`config.mk`:
```
export PLATFORM = ihp-sg13g2
export DESIGN_NAME = pc_sequencer_flat
export DESIGN_NICKNAME = d
export VERILOG_FILES = /design/src/rtl/pc_sequencer_if.sv /design/src/rtl/pc_sequencer.sv /design/src/flat_wrapper.sv
export SDC_FILE = /design/constraint.sdc
export NUM_CORES = 1
export LEC_CHECK = 0
export ABC_AREA = 1
export BUFFER_PORTS_ARGS = -buffer_cell sg13g2_buf_2
export CORE_UTILIZATION = 40
export DETAILED_ROUTE_END_ITERATION = 10
export PLACE_DENSITY_LB_ADDON = 0.3
export SYNTH_ARGS = -nofsm -noshare
export SYNTH_HDL_FRONTEND = slang
export SYNTH_SLANG_ARGS = --single-unit
```
`constraint.sdc`:
```
create_clock -name clock -period 2.3 [get_ports clock]
set_clock_uncertainty 0.15 [all_clocks]
set_input_delay 0.115 -clock clock [delete_from_list [all_inputs] [get_ports clock]]
set_output_delay 0.115 -clock clock [all_outputs]
set_load 0.01 [all_outputs]
```
`src/rtl/pc_sequencer_if.sv`:
```
// Sequencer-facing bundle: run control, fetch handshake, execute decision and PC drive signals.
// master is the sequencer side, slave is the PC / memory / execute side.
interface pc_sequencer_if #(
  parameter int ADDR_W = 16
);
  logic              run;
  logic [ADDR_W-1:0] pc;
  logic              fetch_req;
  logic [ADDR_W-1:0] fetch_addr;
  logic              fetch_ack;
  logic              exec_done;
  logic              halt;
  logic              br_taken;
  logic              call;
  logic              ret;
  logic [ADDR_W-1:0] br_target;
  logic              increment;
  logic              jump_set;
  logic [ADDR_W-1:0] jumpcount;
  logic              busy;
  logic              fault;

  modport master (
    input  run, pc, fetch_ack, exec_done, halt, br_taken, call, ret, br_target,
    output fetch_req, fetch_addr, increment, jump_set, jumpcount, busy, fault
  );

  modport slave (
    output run, pc, fetch_ack, exec_done, halt, br_taken, call, ret, br_target,
    input  fetch_req, fetch_addr, increment, jump_set, jumpcount, busy, fault
  );
endinterface

```
`src/rtl/pc_sequencer.sv`:
```
// Fetch/execute sequencer owning PC updates: 3 cycles per instruction minimum, stalls in FETCH
// until fetch_ack and in EXEC until exec_done. Define RETURN_STACK_EN to build the return-address stack.
module pc_sequencer #(
  parameter int ADDR_W    = 16,
  parameter int RAS_DEPTH = 4
) (
  input  logic           clock,
  input  logic           reset,
  pc_sequencer_if.master bus
);
  typedef enum logic [2:0] {S_IDLE, S_FETCH, S_EXEC, S_UPDATE, S_FAULT} state_t;

  state_t            state, state_nxt;
  logic              increment_q, jump_set_q, fault_q;
  logic              increment_nxt, jump_set_nxt, fault_nxt;
  logic [ADDR_W-1:0] jumpcount_q, jumpcount_nxt;

`ifdef RETURN_STACK_EN
  localparam int IDX_W = $clog2(RAS_DEPTH);
  localparam int SP_W  = IDX_W + 1;

  logic [ADDR_W-1:0] ras [RAS_DEPTH];
  logic [SP_W-1:0]   sp;
  logic [IDX_W-1:0]  top_idx;
  logic              stack_full, stack_empty, push, pop;

  assign top_idx     = IDX_W'(sp - SP_W'(1));
  assign stack_full  = (sp == SP_W'(RAS_DEPTH));
  assign stack_empty = (sp == '0);

  always_ff @(posedge clock) begin
    if (reset) begin
      sp <= '0;
    end else if (push) begin
      ras[IDX_W'(sp)] <= bus.pc + ADDR_W'(1);
      sp              <= sp + SP_W'(1);
    end else if (pop) begin
      sp <= sp - SP_W'(1);
    end
  end
`else
  logic unused_cfg;
  assign unused_cfg = bus.ret ^ (RAS_DEPTH == 0);
`endif

  always_comb begin
    state_nxt     = state;
    increment_nxt = 1'b0;
    jump_set_nxt  = 1'b0;
    jumpcount_nxt = jumpcount_q;
    fault_nxt     = fault_q;
`ifdef RETURN_STACK_EN
    push          = 1'b0;
    pop           = 1'b0;
`endif
    unique case (state)
      S_IDLE:   if (bus.run) state_nxt = S_FETCH;
      S_FETCH:  if (bus.fetch_ack) state_nxt = S_EXEC;
      S_EXEC: begin
        if (bus.exec_done) begin
          state_nxt = S_UPDATE;
          if (bus.halt) begin
            state_nxt = S_IDLE;
`ifdef RETURN_STACK_EN
          end else if (bus.ret) begin
            // A stack error suppresses the pop and the PC update entirely.
            if (stack_empty) begin
              fault_nxt = 1'b1;
              state_nxt = S_FAULT;
            end else begin
              pop           = 1'b1;
              jump_set_nxt  = 1'b1;
              jumpcount_nxt = ras[top_idx];
            end
          end else if (bus.call) begin
            if (stack_full) begin
              fault_nxt = 1'b1;
              state_nxt = S_FAULT;
            end else begin
              push          = 1'b1;
              jump_set_nxt  = 1'b1;
              jumpcount_nxt = bus.br_target;
            end
`else
          end else if (bus.call) begin
            jump_set_nxt  = 1'b1;
            jumpcount_nxt = bus.br_target;
`endif
          end else if (bus.br_taken) begin
            jump_set_nxt  = 1'b1;
            jumpcount_nxt = bus.br_target;
          end else begin
            increment_nxt = 1'b1;
          end
        end
      end
      S_UPDATE: state_nxt = S_FETCH;
      S_FAULT:  state_nxt = S_FAULT;
      default:  state_nxt = S_IDLE;
    endcase
  end

  always_ff @(posedge clock) begin
    if (reset) begin
      state       <= S_IDLE;
      increment_q <= 1'b0;
      jump_set_q  <= 1'b0;
      jumpcount_q <= '0;
      fault_q     <= 1'b0;
    end else begin
      state       <= state_nxt;
      increment_q <= increment_nxt;
      jump_set_q  <= jump_set_nxt;
      jumpcount_q <= jumpcount_nxt;
      fault_q     <= fault_nxt;
    end
  end

  assign bus.fetch_req  = (state == S_FETCH);
  assign bus.fetch_addr = bus.pc;
  assign bus.busy       = (state == S_FETCH) || (state == S_EXEC) || (state == S_UPDATE);
  assign bus.increment  = increment_q;
  assign bus.jump_set   = jump_set_q;
  assign bus.jumpcount  = jumpcount_q;
  assign bus.fault      = fault_q;
endmodule

```
`src/flat_wrapper.sv`:
```
// flat-port wrapper written by rule: the top's interface ports become plain ports
module pc_sequencer_flat 
#(
  parameter int ADDR_W    = 16,
  parameter int RAS_DEPTH = 4
)
  (clock, reset, bus_run, bus_pc, bus_fetch_ack, bus_exec_done, bus_halt, bus_br_taken, bus_call, bus_ret, bus_br_target, bus_fetch_req, bus_fetch_addr, bus_increment, bus_jump_set, bus_jumpcount, bus_busy, bus_fault);
  pc_sequencer_if #(.ADDR_W(ADDR_W)) bus_i ();
  input  logic clock;
  input  logic reset;
  input wire logic [$bits(bus_i.run)-1:0] bus_run;
  input wire logic [$bits(bus_i.pc)-1:0] bus_pc;
  input wire logic [$bits(bus_i.fetch_ack)-1:0] bus_fetch_ack;
  input wire logic [$bits(bus_i.exec_done)-1:0] bus_exec_done;
  input wire logic [$bits(bus_i.halt)-1:0] bus_halt;
  input wire logic [$bits(bus_i.br_taken)-1:0] bus_br_taken;
  input wire logic [$bits(bus_i.call)-1:0] bus_call;
  input wire logic [$bits(bus_i.ret)-1:0] bus_ret;
  input wire logic [$bits(bus_i.br_target)-1:0] bus_br_target;
  output wire logic [$bits(bus_i.fetch_req)-1:0] bus_fetch_req;
  output wire logic [$bits(bus_i.fetch_addr)-1:0] bus_fetch_addr;
  output wire logic [$bits(bus_i.increment)-1:0] bus_increment;
  output wire logic [$bits(bus_i.jump_set)-1:0] bus_jump_set;
  output wire logic [$bits(bus_i.jumpcount)-1:0] bus_jumpcount;
  output wire logic [$bits(bus_i.busy)-1:0] bus_busy;
  output wire logic [$bits(bus_i.fault)-1:0] bus_fault;
  assign bus_i.run = bus_run;
  assign bus_i.pc = bus_pc;
  assign bus_i.fetch_ack = bus_fetch_ack;
  assign bus_i.exec_done = bus_exec_done;
  assign bus_i.halt = bus_halt;
  assign bus_i.br_taken = bus_br_taken;
  assign bus_i.call = bus_call;
  assign bus_i.ret = bus_ret;
  assign bus_i.br_target = bus_br_target;
  assign bus_fetch_req = bus_i.fetch_req;
  assign bus_fetch_addr = bus_i.fetch_addr;
  assign bus_increment = bus_i.increment;
  assign bus_jump_set = bus_i.jump_set;
  assign bus_jumpcount = bus_i.jumpcount;
  assign bus_busy = bus_i.busy;
  assign bus_fault = bus_i.fault;
  pc_sequencer #(.ADDR_W(ADDR_W), .RAS_DEPTH(RAS_DEPTH)) u_core (.clock(clock), .reset(reset), .bus(bus_i));
endmodule
```
======== After elaboration in Yosys (flattened, before gate mapping) ========
Cells that the tools add are included.
word-level totals
  register bits ........................... 21
  word-level logic and storage cells ...... 32
operators by class
  equal/unequal tests ..................... 7
  mux-type cells .......................... 10
  bitwise gates (word level) .............. 3
  reductions and logical operators ........ 8
operators by type and width
  cell                number
  $mux 16             2
  $pmux 3 s5          1
  $mux 3              3
  $eq 3x2->1 const B  2
  $ne 2x2->1 const B  3
  $reduce_or 5->1     1
  $reduce_and 4->1    1
  $reduce_or 4->1     1
  $eq 3x1->1 const B  1
  $eq 3x3->1 const B  1
  $logic_not 3->1     1
  $mux 1              3
  $not 1->1           3
  $reduce_and 3->1    1
  $logic_or 1x1->1    2
  $mux 2              1
  $reduce_bool 2->1   1

======== Depth between registers and ports, before layout ========
Gate-level depths: netlist of the first run.
  depth after elaboration ................. 3
  mapped depth ............................ 8
  mapped depth without buffers ............ 8

======== Worst setup path after synthesis of the first run ========
OpenSTA, ideal clock, no wires.
  kind .................................... reg-to-reg
  from .................................... reg u_core.state[1]
  to ...................................... reg u_core.jumpcount_q[10] (netlist: u_core.bus.jumpcount[10])
  arrival time ............................ 823 ps
  slack ................................... 1,197 ps
  cell stages (with the launch flop) ...... 7
  buffers on the path ..................... 1
  clock period less this slack ............ 1,103 ps
  cells stage by stage .................... dfrbpq_1 inv_4 nor4_2 nand2_2 buf_8 nor2_2 nor3_2
between the ends
  longest elaborated chain between the ends .. 2
ends and longest elaborated chain
  element                            RTL line             text
  from (decl)                        pc_sequencer.sv:13   state_t state, state_nxt;
  from (signal assigned)             pc_sequencer.sv:111  state <= state_nxt;
  $eq 3x2->1                         pc_sequencer.sv:56   unique case (state)
  $reduce_and 4->1 (no source line)  --
  to (signal assigned)               pc_sequencer.sv:114  jumpcount_q <= jumpcount_nxt;
  to (decl)                          pc_sequencer.sv:16   logic [ADDR_W-1:0] jumpcount_q, jumpcount_nxt;
No other way between the ends.
A chain may end at the register's enable or synchronous reset.

======== Worst setup path after layout of the first run ========
  from .................................... reg u_core.state[1]
  to ...................................... reg u_core.jumpcount_q[3] (netlist: u_core.bus.jumpcount[3])
Same word-level chain as after synthesis.

==> metrics.cfg, run 1 <==
[outcome]
status = finished, final reports clean

[setup_path]
crit_path_start = u_core.state[1]$_SDFFE_PP0P_
cp-start-kind = flop
slowest_stage = dlygate4sd3_1
critPathKind = flop to flop
rr_worst_depth = 8
slowest_delay_ns = 0.38
r2r_start = u_core.state[1]$_SDFFE_PP0P_
end_kind = flop
critical_path_arrival_ns = 1.55
required_ns = 2.23
cp-endpoint = u_core.bus.jumpcount[3]$_SDFFE_PP0P_
worstPathCellList = inv_4 -> nor4_2 -> nand2_2 -> inv_8 -> buf_1 -> nor2_1 -> nor3_1 -> dlygate4sd3_1
path_max_fanout = 6
r2r_setup_slack_ns = 0.68
rr_endpoint = u_core.bus.jumpcount[3]$_SDFFE_PP0P_

[timing]
tns_ns = 0
finalCritPeriodShare_pct = 70.56
relSlewSlack_pct = 90.68
hold_viol_final = 0
fmax_mhz = 616.2
setup_violations = 0
timing.hold.ws_ns = 0.01095
drv_fanout = 0
period_needed_ns = 1.623
slew_viol_final = 0
setup_slack_ns = 0.6771
rsz0062_at_grt = no
worst_slew_pin_slew_ns = 0.2336

[power]
power_density_nw_per_um2 = 331.7
leakagePower_nw = 144.0
ir_worst_vdd_mv = 2.336

[clock_network]
ctsRootBufferMaster = buf_4
clk_pin_slew_ns = 0.04
cts_setup_buffers = 0
clk_path_buf_depth = 2
cts.sinks = 21
htree_levels = 2
cts_made_buffers = 5
clkLatencyLatePin_ns = 0.19
cts_tree = built

[route]
via_count = 969
wl_metal4_microns = 103
drt_iter0_drc = 44
drt-total-wl_mm = 4.238
drtPass1Iterations = 4
avgRoutedWirePerCell_microns = 21.08
final_antenna_net_count = 0
wl_metal3_mm = 1.678
drc = 0
metal2Wirelength_mm = 2.456
via_per_inst = 4.821

[cells_and_area]
area_growth_syn_to_layout_pct = 38.24
final_cell_mix = buf_2, nor2_1, dfrbpq_1, tiehi, dlygate4sd3_1
nets = 241
diodes = 0
drive_above_1_share_pct = 40.30
final_common_cell = buf_2
post-route-util_pct = 58.90

[yosys]
synth_area_leaders = dfrbpq_1, nor2_2, nor3_2
syn_avg_cell_area_sq_um = 16.47
yosys.area.top_type_share_pct = 49.96
synth-seq-cells = 21
syn_area_sq_um = 2059
yosys_warnings = 1
seq_area_frac_synth_pct = 49.96
synth_cells = 125
synth_top_area_cell = dfrbpq_1
yosysUniqueCellTypes = 22

[hold_path]
hold_path_depth = 4
min_path_type = input port to flop

[die]
die_x_microns = 106.8
die_h_microns = 106.8
rows = 18
ios = 78
die_area_sq_um = 11400
core-area_sq_um = 4834
n_tap_cell = 0
start_util_pct = 42.61

[grt]
grt_use_total_pct = 5.640
grt_max_degree = 9
grt-ovfl-total = 0
grt_pass1_vias = 1082
grt_pass1_wl_mm = 6.782
antenna_found_initial = 0

[placement]
pre_cts_ws_ns = 0.9771
dp_hpwl_mm = 3.219
port_buffers = 43
gp_congestion = 0.5358

[flow_run]
max-cap-violations = 0

[layout make-up]
| cell class | instances | area (sq um) |
|---|---|---|
| tie cells | 22 | 159.7 |
| multi-input cells | 74 | 753.0 |
| clock buffers | 5 | 72.58 |
| clock inverters | 3 | 16.33 |
| flip-flops and latches | 21 | 1029 |
| fillers | 258 | 1987 |
| inverters | 7 | 56.25 |
| repair buffers | 69 | 760.2 |
[synth_stat cells]
library cell and instances:
nor2_2 19, nor3_2 10, nand3_1 3, buf_1 19, inv_1 5, nand2_1 5, nor2_1 21, tielo 1
buf_8 1, nor4_1 1, buf_16 1, nand2_2 1, inv_8 1, nand2b_1 2, a21oi_1 2, inv_4 1
nor2b_1 1, and4_1 1, dfrbpq_1 21, tiehi 1, nor3_1 7, nor4_2 1
[cell families after synthesis]
group | synth area share, %
simple gates | 35.68
buf+inv | 12.78
flops | 49.96
compound gates | 0.8811
other cells | 0.7048
[worst min path at each step]
stage | endpoint | slack [ns] | start
floorplan | u_core.bus.increment$_SDFF_PP0_ | 0.06 | bus_exec_done
global placement | bus_fetch_addr[7] | 0.08 | bus_pc[7]
detailed placement | bus_fetch_addr[7] | 0.08 | bus_pc[7]
CTS | u_core.state[0]$_SDFFE_PP0P_ | 0.005 | bus_halt
global route | u_core.state[0]$_SDFFE_PP0P_ | 0.01 | bus_halt
finish | u_core.state[0]$_SDFFE_PP0P_ | 0.01 | bus_halt
[where the power goes]
part	internal, mW	switching, mW	total, mW
Combinational	0.0987	0.106	0.205
Clock	0.0840	0.0858	0.170
Sequential	0.546	0.0235	0.570
[timing repair]
item                                   in CTS  in global routing
hold buffers                               20                  0
endpoints found under the hold margin      19                  0
gates resized for setup                     0                  0
[flip-flops by register name, indices dropped and copies added, names as in the netlist]
register	cells
u_core.bus.jumpcount	16
u_core.state	3
u_core.bus.increment	1
u_core.bus.jump_set	1
[worst max-delay path: cells and delay by family, from the launching register on]
family | cells | cell delay (ns)
DFF | 1 | 0.25
and+or+nand+nor | 4 | 0.49
buffers and inverters | 4 | 0.62
[metrics by stage]
| step | instances | total power [mW] | area, sq um |
|---|---|---|---|
| floorplan | 145 | 0.7044 | 2205 |
| global placement | 173 | 0.7510 | 2431 |
| detailed placement | 173 | 0.7602 | 2431 |
| CTS | 201 | 0.9495 | 2847 |
| global route | 201 | 0.9926 | 2847 |
| finish | 201 | 0.9443 | 2847 |
[per-layer routing]
| metal | share of wire, % | global-route usage, % |
|---|---|---|
| Metal5 | 0 | 0 |
| Metal4 | 2.4 | 0.4750 |
| Metal3 | 40 | 8.175 |
| Metal2 | 58 | 14.77 |
Power figures use the tool's default switching activity.
==> run 2, diff against run 1 <==
ABC_AREA = 0   (was 1)
clock period = 1.7 ns   (was 2.3 ns; I/O delays follow)
==> run 2 against run 1 <==
  * Register-to-register slack worse by 0.31 ns
  * Clock power is 32% higher
  * Cell count shrank 7.5%
  * Worst hold slack got worse by 0.0032 ns
  * Critical path type is now input port to flop
  * Critical endpoint is now u_core.bus.jump_set$_SDFF_PP0_
==> metrics.cfg, run 2 <==
[yosys]
synth_area_leaders = dfrbpq_1, nor2b_1, mux2_1  ; was dfrbpq_1, nor2_2, nor3_2
synth_commonest_cells = nor2b_1, buf_1, dfrbpq_1  ; was dfrbpq_1, nor2_1, buf_1, nor2_2, nor3_2
yosysUniqueCellTypes = 23  ; was 22
synth-seq-cells = 21  ; unchanged
yosys_warnings = 1  ; unchanged
syn_area_sq_um = 2061  ; was 2059 sq um
yosys.area.top_type_share_pct = 49.91  ; was 49.96%
synth_cells = 116  ; was 125
syn_avg_cell_area_sq_um = 17.77  ; was 16.47 sq um
synth_top_area_cell = dfrbpq_1  ; unchanged
synth.most_common_cell = nor2b_1
seq_area_frac_synth_pct = 49.91  ; was 49.96%
synth_ff_type = dfrbpq_1  ; unchanged

[route]
via_per_inst = 4.737  ; was 4.821
drc = 0  ; unchanged
drt-total-wl_mm = 3.937  ; was 4.238 mm
drtPass1Iterations = 4  ; unchanged
final_antenna_net_count = 0  ; unchanged
via_count = 881  ; was 969
drt_iter0_drc = 28  ; was 44
avgRoutedWirePerCell_microns = 21.17  ; was 21.08 microns

[grt]
grt_max_degree = 9  ; unchanged
grt_pass1_wl_mm = 5.904  ; was 6.782 mm
grt_pass1_vias = 929  ; was 1082
grt_use_total_pct = 4.922  ; was 5.640%
antenna_found_initial = 0  ; unchanged
grt-ovfl-total = 0  ; unchanged

[power]
power_density_nw_per_um2 = 360.6  ; was 331.7 nW/um^2
p_int_mw = 0.8449  ; was 0.7290 mW
p_clk_share_pct = 22.5  ; was 18.0%
power_switching_share_pct = 15.15  ; was 22.79%
p_seq_share_pct = 68.2  ; was 60.3%
leakagePower_nw = 147.4  ; was 144.0 nW
comb_power_share_pct = 9.3  ; was 21.7%
ir_worst_vdd_mv = 3.208  ; was 2.336 mV
total_power_mw = 0.9959  ; was 0.9443 mW
p_sw_mw = 0.1509  ; was 0.2152 mW

[clock_network]
cts_setup_buffers = 0  ; unchanged
cts_hold_buf = 14  ; was 20
clk_path_buf_depth = 2  ; unchanged
clk_pin_slew_ns = 0.04  ; about the same
cts_resized = 0  ; unchanged
htree_levels = 2  ; unchanged
cts_tree = built  ; unchanged
cts.sinks = 21  ; unchanged
cts_made_buffers = 5  ; unchanged
clkLatencyLatePin_ns = 0.19  ; about the same
ctsRootBufferMaster = buf_4  ; unchanged

[timing]
timing.hold.ws_ns = 0.007757  ; was 0.01095 ns
slew_viol_final = 0  ; unchanged
period_needed_ns = 1.472
setup_slack_ns = 0.2277  ; was 0.6771 ns
finalCritPeriodShare_pct = 86.60
drv_fanout = 0  ; unchanged
setup_violations = 0  ; unchanged
tns_ns = 0  ; unchanged
relSlewSlack_pct = 92.42  ; was 90.68%
hold_viol_final = 0  ; unchanged
rsz0062_at_grt = no  ; unchanged
worst_slew_pin_slew_ns = 0.1901  ; was 0.2336 ns
fmax_mhz = 679.2

[die]
start_util_pct = 42.36  ; was 42.61%
die_h_microns = 106.8  ; about the same
n_tap_cell = 0  ; unchanged
core-area_sq_um = 4866  ; was 4834 sq um
die_area_sq_um = 11400  ; about the same
rows = 18  ; unchanged
die_x_microns = 106.8  ; about the same
ios = 78  ; unchanged

[placement]
pre_cts_ws_ns = 0.3796  ; was 0.9771 ns
gp_congestion = 0.5104  ; was 0.5358
dp_hpwl_mm = 3.097  ; was 3.219 mm
post_dp_cell_area_sq_um = 2428  ; was 2431 sq um
port_buffers = 43  ; unchanged

[cells_and_area]
final_cell_mix = buf_2, nor2b_1, dfrbpq_1, tiehi, dlygate4sd3_1  ; was buf_2, nor2_1, dfrbpq_1, tiehi, dlygate4sd3_1
register_area_sq_um = 1029  ; unchanged
multi_input_area_sq_um = 780.2  ; was 753.0 sq um
diodes = 0  ; unchanged
nets = 226  ; was 241
final_common_cell = buf_2  ; unchanged
drive_above_1_share_pct = 31.18  ; was 40.30%
fin_area_sq_um = 2762  ; was 2847 sq um
fillCellCount = 275  ; was 258
largest_reg_flops = 16  ; unchanged
area_growth_syn_to_layout_pct = 33.98  ; was 38.24%

[hold_path]
min_path_type = input port to flop  ; unchanged
hold_path_depth = 3  ; was 4

[setup_path]
end_kind = flop  ; unchanged
cp-start-kind = input port  ; was flop
required_ns = 1.62  ; was 2.23 ns
r2r_setup_slack_ns = 0.37  ; was 0.68 ns
path_max_fanout = 2  ; was 6
critPathKind = input port to flop  ; was flop to flop
critical_path_arrival_ns = 1.40  ; was 1.55 ns
rr_worst_depth = 4  ; was 8

[outcome]
status = finished, final reports clean  ; unchanged

[flow_run]
max-cap-violations = 0  ; unchanged

==> run 2: cell count changes after synthesis, moves of 3 or more <==
cell,before,now
nor2_2,19,0
nor3_2,10,0
nor2b_1,1,33
nand2_1,5,2
nand3_1,3,0
mux2_1,0,10
nor3_1,7,2
mux2_2,0,6
nor2_1,21,2
==> run 2: logic make-up (layout without fill, tap and decap cells) <==
group	count (synthesis)	after routing	share of synthesized area, %
muxes	16	16	14.61
buffers and inverters	26	76	11.53
and+or+nand+nor	47	47	21.13
DFF	21	21	49.91
other	2	22	0.7042
AOI/OAI and AO/OA	4	4	2.111
==> run 2: final timing paths <==
path,start,endpoint
setup / recovery,bus_br_taken,u_core.bus.jump_set$_SDFF_PP0_
hold / removal,bus_br_target[6],u_core.bus.jumpcount[6]$_SDFFE_PP0P_
setup reg to reg,u_core.state[1]$_SDFFE_PP0P_,u_core.bus.jumpcount[1]$_SDFFE_PP0P_
hold reg to reg,u_core.state[0]$_SDFFE_PP0P_,u_core.state[2]$_SDFFE_PP0P_
==> run 2: power groups by stage <==
stage | Clock (mW) | Combinational [mW] | Sequential [mW]
2_1_floorplan | 0 | 0.0557 | 0.687
3_3_place_gp | 0 | 0.0698 | 0.687
3_5_place_dp | 0 | 0.0729 | 0.687
4_1_cts | 0.233 | 0.0902 | 0.678
5_1_grt | 0.251 | 0.101 | 0.679
6_report | 0.224 | 0.0927 | 0.679
==> run 2: area by class of cell <==
type                       instances  share of cell area, %
clock buffer                       5                  2.628
clock inverter                     3                 0.5913
inverter                           3                 0.5913
multi-input combinational         67                  28.25
sequential                        21                  37.25
tie                               22                  5.782
timing repair buffer              65                  24.90
==> run 2: per-stage QoR <==
step / utilization [%] / std cells
3_5_place_dp: 49.89 / 163
4_1_cts: 56.41 / 185
2_1_floorplan: - / 136
5_1_grt: 56.75 / 186
6_report: 56.75 / 186
3_3_place_gp: 49.89 / 163
==> run 2: worst max-delay path, cell delays in order <==
cell           delay (ns)
dlygate4sd3_1        0.35
buf_2                0.08
nor2_1               0.03
dlygate4sd3_1        0.37
nor3_1               0.10
dlygate4sd3_1        0.39
==> run 2: metal layers <==
layer	GRT usage [%]	routed length, microns	up-vias
Metal2	13.36	2233	378
Metal3	7.038	1640	15
Metal1	-	-	488
Metal4	0.08565	63	0
Metal5	0	0	-
